File: src/rtl/prog_interval_timer.sv
// prog_interval_timer: multi-channel programmable down-counter timer with shared prescaler
module prog_interval_timer #(
    parameter int WIDTH    = 16,
    parameter int CHANNELS = 3,
    parameter int PRESCALE = 1,
    parameter int SELW     = (CHANNELS > 1) ? $clog2(CHANNELS) : 1
) (
    input  logic                clk_in,
    input  logic                rst,
    input  logic                wr_en,
    input  logic [SELW-1:0]     wr_sel,
    input  logic [1:0]          wr_mode,
    input  logic [WIDTH-1:0]    wr_data,
    input  logic [CHANNELS-1:0] gate,
    input  logic [SELW-1:0]     rd_sel,
    output logic [WIDTH-1:0]    rd_count,
    output logic [CHANNELS-1:0] out,
    output logic [CHANNELS-1:0] irq
);
    localparam int PW = (PRESCALE > 1) ? $clog2(PRESCALE) : 1;
    localparam logic [1:0] M_ONE = 2'd0, M_RATE = 2'd1, M_SQ = 2'd2, M_OFF = 2'd3;

    logic [PW-1:0]                  pre_q, pre_d;
    logic                           tick;
    logic [CHANNELS-1:0][WIDTH-1:0] cnt_q, cnt_d, rel_q, rel_d;
    logic [CHANNELS-1:0][1:0]       mode_q, mode_d;
    logic [CHANNELS-1:0]            run_q, run_d, out_q, out_d, irq_q, irq_d, en, term;

    // a zero count or reload stands for 2^WIDTH
    function automatic logic [WIDTH:0] ext(input logic [WIDTH-1:0] v);
        return (v == '0) ? {1'b1, {WIDTH{1'b0}}} : {1'b0, v};
    endfunction

    // prescaler wraps at PRESCALE-1 and emits the shared count tick there
    always_comb begin
        tick  = pre_q == PW'(PRESCALE - 1);
        pre_d = tick ? '0 : pre_q + 1'b1;
    end

    // per-channel next state: decrement/reload, output level, terminal pulse; a write overrides all
    always_comb begin
        for (int i = 0; i < CHANNELS; i++) begin
            en[i]     = tick & gate[i] & run_q[i];
            term[i]   = en[i] & (cnt_q[i] == WIDTH'(1));
            rel_d[i]  = rel_q[i];
            mode_d[i] = mode_q[i];
            cnt_d[i]  = !en[i] ? cnt_q[i] :
                        (term[i] && mode_q[i] != M_ONE) ? rel_q[i] : cnt_q[i] - 1'b1;
            run_d[i]  = run_q[i] & ~(term[i] & (mode_q[i] == M_ONE));
            irq_d[i]  = term[i];
            out_d[i]  = (mode_q[i] == M_ONE)  ? (out_q[i] | term[i]) :
                        (mode_q[i] == M_RATE) ? ~term[i] :
                        (mode_q[i] == M_SQ)   ? (ext(cnt_d[i]) > (ext(rel_q[i]) >> 1)) : 1'b0;
            if (wr_en && wr_sel == SELW'(i)) begin
                rel_d[i]  = wr_data;
                mode_d[i] = wr_mode;
                cnt_d[i]  = wr_data;
                run_d[i]  = wr_mode != M_OFF;
                out_d[i]  = (wr_mode == M_RATE) || (wr_mode == M_SQ);
                irq_d[i]  = 1'b0;
            end
        end
    end

    // state registers, asynchronously cleared to disabled idle channels
    always_ff @(posedge clk_in or posedge rst) begin
        if (rst) begin
            pre_q  <= '0;
            cnt_q  <= '0;
            rel_q  <= '0;
            mode_q <= '1;
            run_q  <= '0;
            out_q  <= '0;
            irq_q  <= '0;
        end else begin
            pre_q  <= pre_d;
            cnt_q  <= cnt_d;
            rel_q  <= rel_d;
            mode_q <= mode_d;
            run_q  <= run_d;
            out_q  <= out_d;
            irq_q  <= irq_d;
        end
    end

    // count read-back; selects beyond the last channel read as zero
    always_comb begin
        rd_count = '0;
        for (int i = 0; i < CHANNELS; i++)
            if (rd_sel == SELW'(i)) rd_count = cnt_q[i];
    end

    assign out = out_q;
    assign irq = irq_q;
endmodule

File: config.mk
export PLATFORM = asap7
export DESIGN_NAME = prog_interval_timer
export DESIGN_NICKNAME = d
export VERILOG_FILES = /design/src/rtl/prog_interval_timer.sv
export SDC_FILE = /design/constraint.sdc
export NUM_CORES = 1
export LEC_CHECK = 0
export BUFFER_PORTS_ARGS = -buffer_cell BUFx2_ASAP7_75t_R
export CAP_MARGIN = 10
export CORE_ASPECT_RATIO = 0.5
export CORE_MARGIN = 2.5
export CORE_UTILIZATION = 62
export CORNER = TC
export CTS_BUF_LIST = BUFx8_ASAP7_75t_R BUFx16f_ASAP7_75t_R
export DETAILED_ROUTE_END_ITERATION = 10
export GPL_ROUTABILITY_DRIVEN = 0
export PLACE_DENSITY = 0.89
export SKIP_CTS_REPAIR_TIMING = 1
export SLEW_MARGIN = 10
export SYNTH_ARGS = -nofsm -noshare
export SYNTH_HDL_FRONTEND = slang
export SYNTH_SLANG_ARGS = --single-unit
File: constraint.sdc
# times in ps, capacitances in fF
create_clock -name clk_in -period 1210 [get_ports clk_in]
set_clock_uncertainty 5 [all_clocks]
set_input_delay 302.5 -clock clk_in [delete_from_list [all_inputs] [get_ports clk_in]]
set_output_delay 302.5 -clock clk_in [all_outputs]
set_load 3 [all_outputs]
File: asap7_excerpts/config.mk
# From asap7/config.mk (excerpt)
# The design's config.mk overrides what is set with ?=.
export DONT_USE_CELLS          = *x1p*_ASAP7* *xp*_ASAP7*
export DONT_USE_CELLS          += SDF* ICG*
export PLACE_DENSITY ?= 0.60
export MIN_ROUTING_LAYER       ?= M2
export MIN_CLK_ROUTING_LAYER   ?= M4
export MAX_ROUTING_LAYER       ?= M7
File: asap7_excerpts/tech.lef
# From asap7/lef/asap7_tech_1x_201209.lef (excerpt)
LAYER M2
  TYPE ROUTING ;
  DIRECTION HORIZONTAL ;
  WIDTH 0.018 ;
  PITCH 0.045 0.036 ;
END M2
LAYER M3
  TYPE ROUTING ;
  DIRECTION VERTICAL ;
  PITCH 0.036 ;
  WIDTH 0.018 ;
END M3
LAYER M4
  TYPE ROUTING ;
  DIRECTION HORIZONTAL ;
  PITCH 0.048 ;
  WIDTH 0.024 ;
END M4
LAYER M5
  TYPE ROUTING ;
  DIRECTION VERTICAL ;
  PITCH 0.048 ;
  WIDTH 0.024 ;
END M5
LAYER M6
  TYPE ROUTING ;
  DIRECTION HORIZONTAL ;
  PITCH 0.064 ;
  WIDTH 0.032 ;
END M6
LAYER M7
  TYPE ROUTING ;
  DIRECTION VERTICAL ;
  PITCH 0.064 ;
  WIDTH 0.032 ;
  TYPE ROUTING ;
  DIRECTION VERTICAL ;
END M7
# From asap7/lef/asap7sc7p5t_28_R_1x_220121a.lef (excerpt)
SITE asap7sc7p5t
  CLASS CORE ;
  SIZE 0.054 BY 0.270 ;
END asap7sc7p5t
File: asap7_excerpts/setRC.tcl
# From asap7/setRC.tcl (excerpt)
# Resistance in kohm and capacitance in fF, per um of wire. Final timing uses extracted values instead.
set_layer_rc -layer M2 -resistance 4.62311E-02 -capacitance 1.84542E-01
set_layer_rc -layer M3 -resistance 3.63251E-02 -capacitance 1.53955E-01
set_layer_rc -layer M4 -resistance 2.03083E-02 -capacitance 1.89434E-01
set_layer_rc -layer M5 -resistance 1.93005E-02 -capacitance 1.71593E-01
set_layer_rc -layer M6 -resistance 1.18619E-02 -capacitance 1.76146E-01
set_layer_rc -layer M7 -resistance 1.25311E-02 -capacitance 1.47030E-01
set_wire_rc -signal -resistance 3.23151E-02 -capacitance 1.73323E-01
set_wire_rc -clock -resistance 5.13971E-02 -capacitance 1.44549E-01
File: asap7_excerpts/cells.lib
/* An excerpt, not the whole library; the values are those that the flow read. It holds, for a
   selection of cell families, the type with the most instances after synthesis of the first run. It
   also covers part of the worst setup path after synthesis of the first run. Delay tables are given
   for some arcs of that path. Of an arc's conditions, only those that set its delay on the path are
   kept. The other tables are samples, cut to their first index points. All files have the units and
   conditions of the first. Everything else is left out. */
/* asap7/lib/NLDM/asap7sc7p5t_INVBUF_RVT_TT_nldm_220122.lib.gz */
library (asap7sc7p5t_INVBUF_RVT_TT_nldm_211120) {
  delay_model : table_lookup;
  capacitive_load_unit (1,ff);
  leakage_power_unit : "1pW";
  time_unit : "1ps";
  voltage_unit : "1V";
  nom_temperature : 25;
  nom_voltage : 0.7;
  operating_conditions (PVT_0P7V_25C) {
    process : 1;
    temperature : 25;
    voltage : 0.7;
  }
  lu_table_template (delay_template_7x7_x1) {
    variable_1 : input_net_transition;
    variable_2 : total_output_net_capacitance;
  }
  cell (INVx1_ASAP7_75t_R) {
    area : 0.04374;
    leakage_power () {
      value : 51.1588;
    }
    pin (Y) {
      direction : output;
      function : "!A";
      max_capacitance : 46.08;
      timing () {
        related_pin : "A";
        timing_sense : negative_unate;
        timing_type : combinational;
        cell_fall (delay_template_7x7_x1) {
          index_1 ("5, 10, 20, 40, 80, 160, 320");
          index_2 ("0.72, 1.44, 2.88, 5.76, 11.52, 23.04, 46.08");
          values ( \
            "6.00518, 8.39622, 13.0781, 22.4237, 41.1426, 78.379, 153.031", \
            "7.71302, 10.1596, 14.8368, 24.1492, 42.761, 80.0613, 154.617", \
            "10.1061, 13.3743, 18.4017, 27.697, 46.399, 83.5346, 158.105", \
            "13.269, 17.8226, 24.5832, 35.049, 53.655, 90.7296, 165.181", \
            "17.3575, 23.7179, 33.1966, 47.1425, 68.0362, 105.158, 179.514", \
            "22.5185, 31.2389, 44.3655, 63.7283, 92.1292, 134.491, 208.906", \
            "28.6074, 40.4989, 58.5851, 85.3283, 124.678, 182.428, 267.697" \
          );
        }
      }
    }
    pin (A) {
      direction : input;
      capacitance : 0.619928;
      rise_capacitance : 0.619928;
      fall_capacitance : 0.619647;
    }
  }
}
/* asap7/lib/NLDM/asap7sc7p5t_OA_RVT_TT_nldm_211120.lib.gz */
library (asap7sc7p5t_OA_RVT_TT_nldm_211120) {
  lu_table_template (delay_template_7x7_x1) {
    variable_1 : input_net_transition;
    variable_2 : total_output_net_capacitance;
  }
  cell (OA21x2_ASAP7_75t_R) {
    area : 0.10206;
    leakage_power () {
      value : 177.822;
    }
    pin (Y) {
      direction : output;
      function : "(A1 * B) + (A2 * B)";
      max_capacitance : 92.16;
    }
    pin (A1) {
      direction : input;
      capacitance : 0.554684;
      rise_capacitance : 0.547145;
      fall_capacitance : 0.554684;
    }
    pin (A2) {
      direction : input;
      capacitance : 0.584891;
      rise_capacitance : 0.583924;
      fall_capacitance : 0.584891;
    }
    pin (B) {
      direction : input;
      capacitance : 0.572654;
      rise_capacitance : 0.572654;
      fall_capacitance : 0.565111;
    }
  }
  cell (OAI22x1_ASAP7_75t_R) {
    area : 0.1458;
    pin (Y) {
      direction : output;
      function : "(!A1 * !A2) + (!B1 * !B2)";
      max_capacitance : 46.08;
      timing () {
        related_pin : "A2";
        timing_sense : negative_unate;
        timing_type : combinational;
        when : "(!A1 * B1 * !B2)";
        cell_fall (delay_template_7x7_x1) {
          index_1 ("5, 10, 20, 40, 80, 160, 320");
          index_2 ("0.72, 1.44, 2.88, 5.76, 11.52, 23.04, 46.08");
          values ( \
            "8.91801, 11.0538, 15.2198, 23.4617, 39.8374, 72.5156, 137.909", \
            "10.4429, 12.577, 16.8037, 25.0607, 41.5145, 74.2533, 139.491", \
            "13.2651, 15.7664, 20.0243, 28.2672, 44.5651, 77.428, 142.611", \
            "17.0781, 20.4084, 25.9406, 35.0224, 51.4697, 83.9087, 149.473", \
            "21.8623, 26.3294, 33.9681, 45.8278, 64.8702, 97.6232, 162.521", \
            "27.9428, 34.0124, 43.9242, 60.5522, 86.0142, 124.462, 189.801", \
            "35.4016, 43.4545, 57.0307, 78.9733, 113.603, 165.334, 243.915" \
          );
        }
      }
    }
    pin (A1) {
      direction : input;
      capacitance : 1.07027;
      rise_capacitance : 1.05422;
      fall_capacitance : 1.07027;
    }
    pin (A2) {
      direction : input;
      capacitance : 1.2082;
      rise_capacitance : 1.2082;
      fall_capacitance : 1.20629;
    }
    pin (B1) {
      direction : input;
      capacitance : 0.978748;
      rise_capacitance : 0.977069;
      fall_capacitance : 0.978748;
    }
    pin (B2) {
      direction : input;
      capacitance : 1.12179;
      rise_capacitance : 1.12179;
      fall_capacitance : 1.1063;
    }
  }
}
/* asap7/lib/NLDM/asap7sc7p5t_SEQ_RVT_TT_nldm_220123.lib */
library (asap7sc7p5t_SEQ_RVT_TT_nldm_220123) {
  power_lut_template (passive_power_template_7x1) {
    variable_1 : input_transition_time;
  }
  cell (DFFASRHQNx1_ASAP7_75t_R) {
    area : 0.37908;
    leakage_power () {
      value : 288.555;
    }
    pin (QN) {
      direction : output;
      function : "IQN";
      max_capacitance : 46.08;
    }
    pin (CLK) {
      direction : input;
      capacitance : 0.462899;
      rise_capacitance : 0.462899;
      fall_capacitance : 0.461096;
      internal_power () {
        when : "(!D * !RESETN * !SETN * !QN)";
        rise_power (passive_power_template_7x1) {
          index_1 ("5, 10, 20");
          values ( \
            "0.267014, 0.264108, 0.259228" \
          );
        }
      }
    }
    pin (D) {
      direction : input;
      capacitance : 0.561679;
      rise_capacitance : 0.561679;
      fall_capacitance : 0.558755;
    }
    pin (RESETN) {
      direction : input;
      capacitance : 0.73979;
      rise_capacitance : 0.73979;
      fall_capacitance : 0.737324;
    }
    pin (SETN) {
      direction : input;
      capacitance : 1.07945;
      rise_capacitance : 1.07724;
      fall_capacitance : 1.07945;
    }
    ff (IQN,IQNN) {
      clear : "!SETN";
      clocked_on : "CLK";
      next_state : "!D";
      preset : "!RESETN";
    }
  }
}
/* asap7/lib/NLDM/asap7sc7p5t_SIMPLE_RVT_TT_nldm_211120.lib.gz */
library (asap7sc7p5t_SIMPLE_RVT_TT_nldm_211120) {
  lu_table_template (delay_template_7x7_x1) {
    variable_1 : input_net_transition;
    variable_2 : total_output_net_capacitance;
  }
  cell (NAND2x1_ASAP7_75t_R) {
    area : 0.08748;
    pin (Y) {
      direction : output;
      function : "(!A) + (!B)";
      max_capacitance : 46.08;
      timing () {
        related_pin : "B";
        timing_sense : negative_unate;
        timing_type : combinational;
        cell_rise (delay_template_7x7_x1) {
          index_1 ("5, 10, 20, 40, 80, 160, 320");
          index_2 ("0.72, 1.44, 2.88, 5.76, 11.52, 23.04, 46.08");
          values ( \
            "8.419, 11.4826, 17.3441, 28.825, 51.5979, 97.0323, 187.847", \
            "10.162, 13.1686, 19.0423, 30.5922, 53.3917, 98.8044, 189.635", \
            "13.3084, 16.7799, 22.6515, 34.1504, 57.0868, 102.469, 193.251", \
            "17.7759, 22.5123, 29.8862, 41.8162, 64.6018, 110.272, 200.694", \
            "24.1527, 30.6965, 40.686, 55.8825, 79.3889, 124.63, 215.237", \
            "33.4962, 42.2914, 56.0224, 77.1194, 108.249, 155.287, 246.146", \
            "47.5216, 58.9688, 78.0247, 106.629, 149.89, 212.137, 307.112" \
          );
        }
      }
    }
    pin (A) {
      direction : input;
      capacitance : 0.990183;
      rise_capacitance : 0.990183;
      fall_capacitance : 0.953971;
    }
    pin (B) {
      direction : input;
      capacitance : 0.990331;
      rise_capacitance : 0.988843;
      fall_capacitance : 0.990331;
    }
  }
}
Yosys cells after proc, flatten, opt, wreduce, memory -nomap -nowiden. Cells that the tools add are included.

$add $sub $neg: 4. Order comparisons: 3. Equality and inequality tests: 16. Muxes and demuxes: 37. Bitwise logic cells: 25. Reduce and logical (&&, ||, !) cells: 21.

Operator list (number): 16-bit 2-to-1 mux (12); 17-bit 2-to-1 mux (6); 16-bit zero test (6); 17-bit by 16-bit greater-than comparator with 1-bit output (3); 16-bit by 1-bit equality test with 1-bit output, second input constant (3); 16-bit by 1-bit subtractor with 16-bit output, second input constant (3); 1-bit 2-to-1 mux (19); 1-bit AND (15); 2-bit by 1-bit equality test with 1-bit output, second input constant (6); 2-bit equality test, second input constant (6); 2-bit zero test (5); 1-bit NOT (7); 1-bit logical AND (6); 2-bit nonzero test (3); 1-bit bitwise OR (3); 2-bit != test, second input constant (1); 1-bit adder, second input constant (1); 1-bit logical OR (1).

Register bits after elaboration: 112. Logic and storage cells: 119.

Longest topological paths before layout. Gate-level depths: netlist of the first run.

Depth after elaboration: 14. Depth in mapped cells: 13.

Worst setup path before layout of the first run. OpenSTA, ideal clock, no wires.

Kind: input-to-output. Start point: in rd_sel[1]. End point: out rd_count[10]. Data arrival time: 484.6 ps. Slack: 417.9 ps. Stages on the path: 5. Path through: BUFx2 -> INVx1 -> NAND2x1 -> BUFx2 -> OAI22x1.

Longest elaborated chain between the ends: 4.

RTL lines: start, declared (line 15) `input logic [SELW-1:0] rd_sel,`; 2-bit zero test (line 90) `if (rd_sel == SELW'(i)) rd_count = cnt_q[i];`; 16-bit 2-to-1 mux (2 in a row) (line 90); 16-bit 2-to-1 mux * (line 90); end, declared (line 16) `output logic [WIDTH-1:0] rd_count,`.

Every way passes the cells marked *; elsewhere a longest branch is shown, timed or not.

Final worst setup path of the first run.
Start point: in rd_sel[1]. End point: out rd_count[11].

Same word-level chain as after synthesis.

The excerpt's cells in the synthesized netlist of the first run.
Instances and area: OA21x2 (number 117, area of all instances 11.941 um2); DFFASRHQNx1 (number 111, area of all instances 42.078 um2); INVx1 (number 95, area of all instances 4.155 um2); NAND2x1 (number 52, area of all instances 4.549 um2); OAI22x1 (number 19, area of all instances 2.770 um2); types not in the excerpt (43) (number 575, area of all instances 62.432 um2); total (number 969, area of all instances 127.925 um2).

Worst setup path after synthesis of the first run, arc by arc. OpenSTA, ideal clock, no wires.

Kind: input-to-output. Input arrival: 302.5 ps.

Arcs: BUFx2 (pins A to Y, edge in and out rise to rise, input slew 0.0 ps, fanout 8, load capacitance 4.22 fF, arc delay 21.5 ps); INVx1 (pins A to Y, edge in and out rise to fall, input slew 22.4 ps, fanout 8, load capacitance 4.94 fF, arc delay 25.9 ps); NAND2x1 (pins B to Y, edge in and out fall to rise, input slew 36.3 ps, fanout 7, load capacitance 7.78 fF, arc delay 48.4 ps); BUFx2 (pins A to Y, edge in and out rise to rise, input slew 75.2 ps, fanout 10, load capacitance 12.08 fF, arc delay 56.4 ps); OAI22x1 (pins A2 to Y, edge in and out rise to fall, input slew 56.9 ps, fanout 1, load capacitance 3.00 fF, arc delay 29.8 ps).

Data arrival time: 484.6 ps. Data required time: 902.5 ps. Slack: 417.9 ps.

==> results of run 1 <==
[power breakdown]
part           internal (mW)  switching [mW]  total (mW)
Clock                 0.0309          0.0400      0.0708
Sequential             0.127          0.0429       0.170
Combinational          0.108          0.0982       0.206
Total                  0.266           0.181       0.447
[per-layer routing]
| metal | vias to the layer above | global-route usage [%] | part of all wire, % |
|---|---|---|---|
| M1 | 3657 | - | - |
| M2 | 5703 | 22.36 | 30 |
| M3 | 1096 | 20.38 | 48 |
| M4 | 139 | 4.066 | 18 |
| M5 | 0 | 2.775 | 4.1 |
| M6 | 0 | 0 | 0 |
| M7 | - | 0 | 0 |
[cell usage after synthesis (2+ instances only)]
master / count
AND2x2: 53
AND3x1: 43
AND4x1: 46
AND5x1: 26
AND5x2: 2
AO211x2: 3
AO21x1: 59
AO221x1: 7
AO22x1: 7
AO31x2: 3
AO32x1: 8
AOI211x1: 3
AOI21x1: 10
BUFx2: 32
BUFx3: 5
BUFx6f: 3
DFFASRHQNx1: 111
INVx1: 95
MAJx2: 11
NAND2x1: 52
NAND3x1: 10
NOR2x1: 10
NOR3x1: 4
OA211x2: 9
OA21x2: 117
OA22x2: 5
OA31x2: 5
OAI21x1: 10
OAI22x1: 19
OR2x2: 56
OR3x1: 43
OR4x1: 24
OR5x1: 15
XNOR2x1: 2
XNOR2x2: 41
XOR2x2: 8
[cell families (layout without fill, tap and decap cells)]
group / after synthesis / count (layout) / share of synthesized area (%)
other: 1 / 111 / 0.03419
adders and majority gates: 11 / 11 / 1.128
buffers and inverters: 138 / 162 / 5.972
DFF: 111 / 111 / 32.89
AOI/OAI and AO/OA: 269 / 269 / 23.88
xor gates and xnor gates: 52 / 52 / 6.553
and+or+nand+nor: 387 / 387 / 29.54
[worst paths after layout]
check | slack, ps | to | start
worst min-delay path | 71 | rel_q[16] | rel_q[16]
worst max-delay path | 311 | rd_count[11] | rd_sel[1]
min in group asynchronous | 247 | rel_q[16] | rst
max in group asynchronous | 769 | mode_q[0] | rst
worst max register to register | 677 | out[0] | cnt_q[5]
worst min register to register | 71 | rel_q[16] | rel_q[16]
[stage by stage]
| step | hold slack, ps | instance area, sq um |
|---|---|---|
| after floorplan | 67.07 | 132.7 |
| after global placement | 71.50 | 135.2 |
| after detailed placement | 71.53 | 135.2 |
| after CTS | 71.21 | 137.7 |
| after global routing | 73.52 | 137.7 |
| final | 70.61 | 137.7 |
[sequential cells by signal (all words and copies together), names as in the netlist]
name and cells:
cnt_q 48, rel_q 48, mode_q 6, irq 3, out 3, run_q 3
[critical path, cell delays in order]
cell and delay, ps:
BUFx2 35, INVx1 60, NAND2x1 121, OAI22x1 32, BUFx2 35
[final cells by class]
| cell class | count | area share (%) |
|---|---|---|
| clock buffers | 10 | 1.271 |
| clock inverters | 6 | 0.5402 |
| inverters | 96 | 3.082 |
| multi-input cells | 719 | 56.78 |
| flip-flops and latches | 111 | 30.57 |
| well taps | 72 | 1.525 |
| tie cells | 111 | 3.527 |
| repair buffers | 50 | 2.701 |
==> reports/metrics.yaml, run 1 <==
ys_async_sr_fraction_pct: 100.0
dieArea_sq_um: 383.7
ir_drop_mv: 1.031
setup_viol: 0
start_util_pct: 64.99
stdcell_count: 1175
powerDensity_nw_per_um2: 3247
netlist_area_sq_um: 127.9
antenna_cells: 0
dpl.hpwl_mm: 2.613
hp-class: "reg2reg"
ant_nets: 0
rsz0062_at_grt: "no"
layout_commonest_cell: "OA21x2"
cts_buffer_depth: 2
drt_iter0_drc: 292
via_per_inst: 9.017
rows: 36
cts.sinks: 111
grt_max_degree: 92
grt_pass1_wl_mm: 5.026
synth.area.top_cells: "DFFASRHQNx1 33%, OA21x2 9.3%, XNOR2x2 5.1%, AO21x1 4.0%, OR2x2 3.8%"
drive_gt1_share_pct: 34.90
wl_m2_mm: 1.011
maxSlewViolCount: 0
netlist_instances: 969
vias: 10595
cap_viol_max_count: 0
ys.flop_type: "DFFASRHQNx1"
overflow: 0
min_path_cells: 2
leakage_nw: 94.15
dp_slack_ps: 319.2
dr.pass1.iters: 4
final_util_pct: 69.93
wl_mm: 3.355
cp_data_arrival_time_ps: 592
yosysWarnings: 1
cts_inserted_buffers: 9
ios: 50
worst_slack_ps: 310.8
syn_to_final_growth_pct: 7.602
place_inst: 1159
chipWidth_um: 25.31
synth_top_area_cell: "DFFASRHQNx1"
root_buffer: "BUFx8"
min_period_over_period_pct: 74.31
wl_m3_mm: 1.606
outcome: "finished, final reports clean"
wl_per_cell_um: 2.855
rr_worst_depth: 10
fmax_mhz: 1112
ys_ff_latch: 111
die_y_um: 15.16
crit_required_ps: 903
slew_headroom_pct: 21.17
period_needed_ps: 899.2
crit_path_start_kind: "primary input"
fillCellCount: 983
mostFrequentLayoutCells: "117 x OA21x2, 111 x DFFASRHQNx1, 111 x TIEHIx1"
critPathCaptureType: "output pin"
yosysSeqAreaShare_pct: 32.89
syn_area_per_cell_sq_um: 0.1320
h-tree-depth: 3
drc_errors: 0
ys_types: 48
finalPower_uw: 447.0
clk_pin_slew_worst_paths_ps: 20
tritoncts: "done"
core_sq_um: 196.8
timing.final.hold_violations: 0
final_nets: 1126
path_class: "in2out"
wl_m4_um: 598
worstPathMaxFanout: 17
clk_latency_ps: 60
grtUsageTotal_pct: 10.18
io_buffers: 49
synth_top_area_share_pct: 32.89
multiInputGateArea_sq_um: 78.16
fin_setup_tns_ps: 0
grt_pass1_vias: 9201
tightestPinTransition_ps: 252.3
ff_latch_area_sq_um: 42.08
Note: power is estimated with default switching activity, not from simulation.
==> inputs of run 2 (changes only) <==
clock period = 850 ps   (was 1210 ps; I/O delays follow)
==> run 2 against run 1 <==
Combinational power increased by 43%. Wire length decreased by 1.2%. Worst setup slack got worse by 170 ps. Non-clock buffer count unchanged. First-iteration DRC count increased by 9.6%. Die area unchanged. Power increased by 41%. Critical path type unchanged. Core utilization decreased by 0.21 points.
==> reports/metrics.yaml, run 2 (synthesis gave the netlist of run 1 again) <==
vias: 10607
period_needed_ps: 713.5
tightestPinTransition_ps: 245.9
final_nets: 1126
drive_gt1_share_pct: 34.81
tritoncts: "done"
min_path_cells: 2
start_util_pct: 64.99
drc_errors: 0
chipWidth_um: 25.31
clk_latency_ps: 60
overflow: 0
mostFrequentLayoutCells: "117 x OA21x2, 111 x DFFASRHQNx1, 111 x TIEHIx1"
fin_setup_tns_ps: 0
rows: 36
critPathCaptureType: "output pin"
cts_buffer_depth: 2
min_period_over_period_pct: 83.94
grt_pass1_wl_mm: 4.944
hp-class: "reg2reg"
syn_to_final_growth_pct: 7.271
clk_pin_slew_worst_paths_ps: 20
dpl.hpwl_mm: 2.584
outcome: "finished, final reports clean"
antenna_cells: 0
ant_nets: 0
setup_viol: 0
ios: 50
path_class: "in2out"
grtUsageTotal_pct: 10.03
wl_m4_um: 627
holdWs_ps: 71.93
crit_path_start_kind: "primary input"
cts.sinks: 111
cap_viol_max_count: 0
crit_required_ps: 633
maxSlewViolCount: 0
rsz0062_at_grt: "no"
die_y_um: 15.16
layout_commonest_cell: "OA21x2"
ir_drop_mv: 1.525
fmax_mhz: 1402
core_sq_um: 196.8
wl_m3_mm: 1.545
slew_headroom_pct: 23.17
wl_mm: 3.314
wl_m2_um: 991
io_buffers: 49
cts_inserted_buffers: 9
leakage_nw: 93.80
cp_data_arrival_time_ps: 496
timing.final.hold_violations: 0
hold_path_startpoint: "rel_q[16]"
grt_pass1_vias: 9170
r2r_start: "cnt_q[5]"
dr.pass1.iters: 4
wl_per_cell_um: 2.820
reg2reg_to: "out[0]"
powerDensity_nw_per_um2: 4581
grt_max_degree: 62
drt_iter0_drc: 320
dieArea_sq_um: 383.7
biggestRegsByFlops: "cnt_q x48, rel_q x48, mode_q x6"
via_per_inst: 9.027
h-tree-depth: 3
reg2reg_slack_ps: 324
root_buffer: "BUFx8"
rr_worst_depth: 10
hold_end: "rel_q[16]"
worstPathMaxFanout: 17
run 2: layout make-up:
class / instances / area, sq um
sequential: 111 / 42.08
multi-input combinational: 719 / 78.16
clock inverter: 7 / 0.4957
inverter: 96 / 4.243
clock buffer: 9 / 1.575
tap: 72 / 2.100
tie: 111 / 4.855
timing repair buffer: 50 / 3.718
fill: 988 / 59.60
run 2: where the power goes:
part	total (mW)	internal, mW	leakage (nW)	switching [mW]
combinational	0.294	0.153	70.4	0.141
clock	0.0936	0.0392	2.66	0.0544
sequential	0.241	0.182	20.7	0.0595
run 2: how the worst max path moves through the flow:
stage / endpoint / cells past startpoint / start / slack, ps
finish: rd_count[2] / 5 / rd_sel[1] / 137
global route: rd_count[12] / 5 / rd_sel[1] / 126
CTS: rd_count[11] / 5 / rd_sel[1] / 145
detailed placement: rd_count[11] / 5 / rd_sel[1] / 145
global placement: rd_count[7] / 5 / rd_sel[1] / 156
floorplan: mode_q[0] / 1 / rst / 201
run 2: layer usage:
metal / track usage (%) / share of wire [%] / up-vias
M4: 4.584 / 19 / 148
M6: 0 / 0.69 / 0
M3: 19.68 / 47 / 1183
M7: 0 / 0 / -
M1: - / - / 3657
M2: 22.17 / 30 / 5606
M5: 2.491 / 3.8 / 13
run 2: metrics by stage:
step	instances	power (mW)	util (%)	setup WS, ps	cell area [sq um]
after global placement	1159	0.5261	68.67	155.5	135.2
after detailed placement	1159	0.5313	68.67	145.0	135.2
final	1175	0.6286	69.72	136.5	137.2
after floorplan	1079	0.4869	-	200.9	132.7
after global routing	1175	0.6441	69.72	125.6	137.2
after CTS	1175	0.6221	69.72	145.0	137.2
run 2: critical path, cell delays in order:
cell and delay [ps]:
BUFx2 35, INVx1 59, NAND2x1 119, OAI22x1 31, BUFx2 34
==> inputs of run 3 (changes only) <==
clock period = 718 ps   (was 850 ps; I/O delays follow)
==> run 3 against run 2 <==
Sequential power rose by 19%. Worst setup slack got worse by 11 ps. Count of clock-buffer cells in the layout rose by 2. First-iteration DRC count rose by 5.3%. Critical path type unchanged. Largest cell class unchanged. Highest routed layer unchanged.
==> reports/metrics.yaml, run 3 (synthesis gave the netlist of run 1 again) <==
outcome: "finished, final reports clean"
cap_viol_max_count: 0
layout_commonest_cell: "OA21x2"
dieArea_sq_um: 383.7
leakage_nw: 94.57
start_util_pct: 64.99
timing.final.hold_violations: 0
rows: 36
grt_pass1_vias: 8934
die_y_um: 15.16
tritoncts: "done"
maxSlewViolCount: 0
grtUsageTotal_pct: 10.19
tightestPinTransition_ps: 254.4
cts_buffer_depth: 2
hp-class: "reg2reg"
place_inst: 1162
period_needed_ps: 592.1
via_per_inst: 9.001
mostFrequentLayoutCells: "117 x OA21x2, 111 x DFFASRHQNx1, 111 x TIEHIx1"
crit_path_start_kind: "primary input"
syn_to_final_growth_pct: 7.853
rsz0062_at_grt: "no"
core_sq_um: 196.8
root_buffer: "BUFx8"
ir_drop_mv: 1.799
fillCellCount: 954
stdcell_count: 1178
wl_mm: 3.382
powerDensity_nw_per_um2: 5501
cts_inserted_buffers: 9
final_nets: 1129
grt_pass1_wl_mm: 4.983
setup_viol: 0
vias: 10603
critPathCaptureType: "output pin"
clk_latency_ps: 60
finalPower_uw: 759.0
fin_setup_tns_ps: 0
dr.pass1.iters: 4
ios: 50
io_buffers: 49
worstPathMaxFanout: 17
fmax_mhz: 1689
h-tree-depth: 3
antenna_cells: 0
drive_gt1_share_pct: 35.17
drc_errors: 0
biggestRegsByFlops: "cnt_q x48, rel_q x48, mode_q x6"
dpl.hpwl_mm: 2.668
ant_nets: 0
crit_required_ps: 534
reg2reg_slack_ps: 184
multiInputGateArea_sq_um: 78.16
cp_data_arrival_time_ps: 408
cts.sinks: 111
wl_per_cell_um: 2.871
clk_pin_slew_worst_paths_ps: 21
path_class: "in2out"
ff_latch_area_sq_um: 42.08
chipWidth_um: 25.31
overflow: 0
min_period_over_period_pct: 82.46
dp_slack_ps: 126.7
worst_slack_ps: 125.9
grt_max_degree: 58
drt_iter0_drc: 337
slew_headroom_pct: 20.50
run 3: cell types whose count changed in the layout (fill, tap and decap cells not counted), sizes merged:
cell     delta
BUF         +5
CKINVDC     +1
INV         -3
run 3: report_power, final:
part           internal (mW)  switching, mW
clock                 0.0561         0.0674
combinational          0.181          0.169
sequential             0.215         0.0707
total                  0.452          0.307
run 3: cell type report:
cell class / instances / share of cell area [%]
timing repair buffer: 53 / 2.843
clock inverter: 5 / 0.4967
sequential: 111 / 30.50
multi-input combinational: 719 / 56.65
tie: 111 / 3.519
inverter: 96 / 3.075
clock buffer: 11 / 1.395
tap: 72 / 1.522
run 3: path summary, 6_finish.rpt:
| check | to | depth (start not counted) | startpoint |
|---|---|---|---|
| worst min-delay path | mode_q[3] | 2 | mode_q[3] |
| worst min register to register | mode_q[3] | 2 | mode_q[3] |
| min in group asynchronous | irq[1] | 2 | rst |
| max in group asynchronous | mode_q[1] | 3 | rst |
| worst max-delay path | rd_count[9] | 6 | rd_sel[1] |
| worst max register to register | out[0] | 10 | cnt_q[5] |
run 3: worst max-delay path, cell delays in order:
cell	delay, ps
BUFx2	34
INVx1	61
NAND2x1	25
BUFx3	48
OAI22x1	22
BUFx2	30
run 3: routing by layer:
layer  global-route usage (%)  wire, um  up-vias  part of all wire, %
M5                      1.913        92        8                  2.7
M2                      23.05      1022     5665                   30
M3                      20.48      1624     1151                   48
M7                          0         0        -                    0
M1                          -         -     3665                    -
M4                      4.006       638      114                   19
M6                          0         4        0                 0.12
run 3: through the flow:
stage                     utilization (%)  area, sq um  hold WS (ps)
after floorplan                         -        132.7         67.07
after global placement              68.77        135.4         72.59
after detailed placement            68.77        135.4         72.16
after CTS                           70.10        138.0         72.32
after global routing                70.10        138.0         75.33
final                               70.10        138.0         73.47
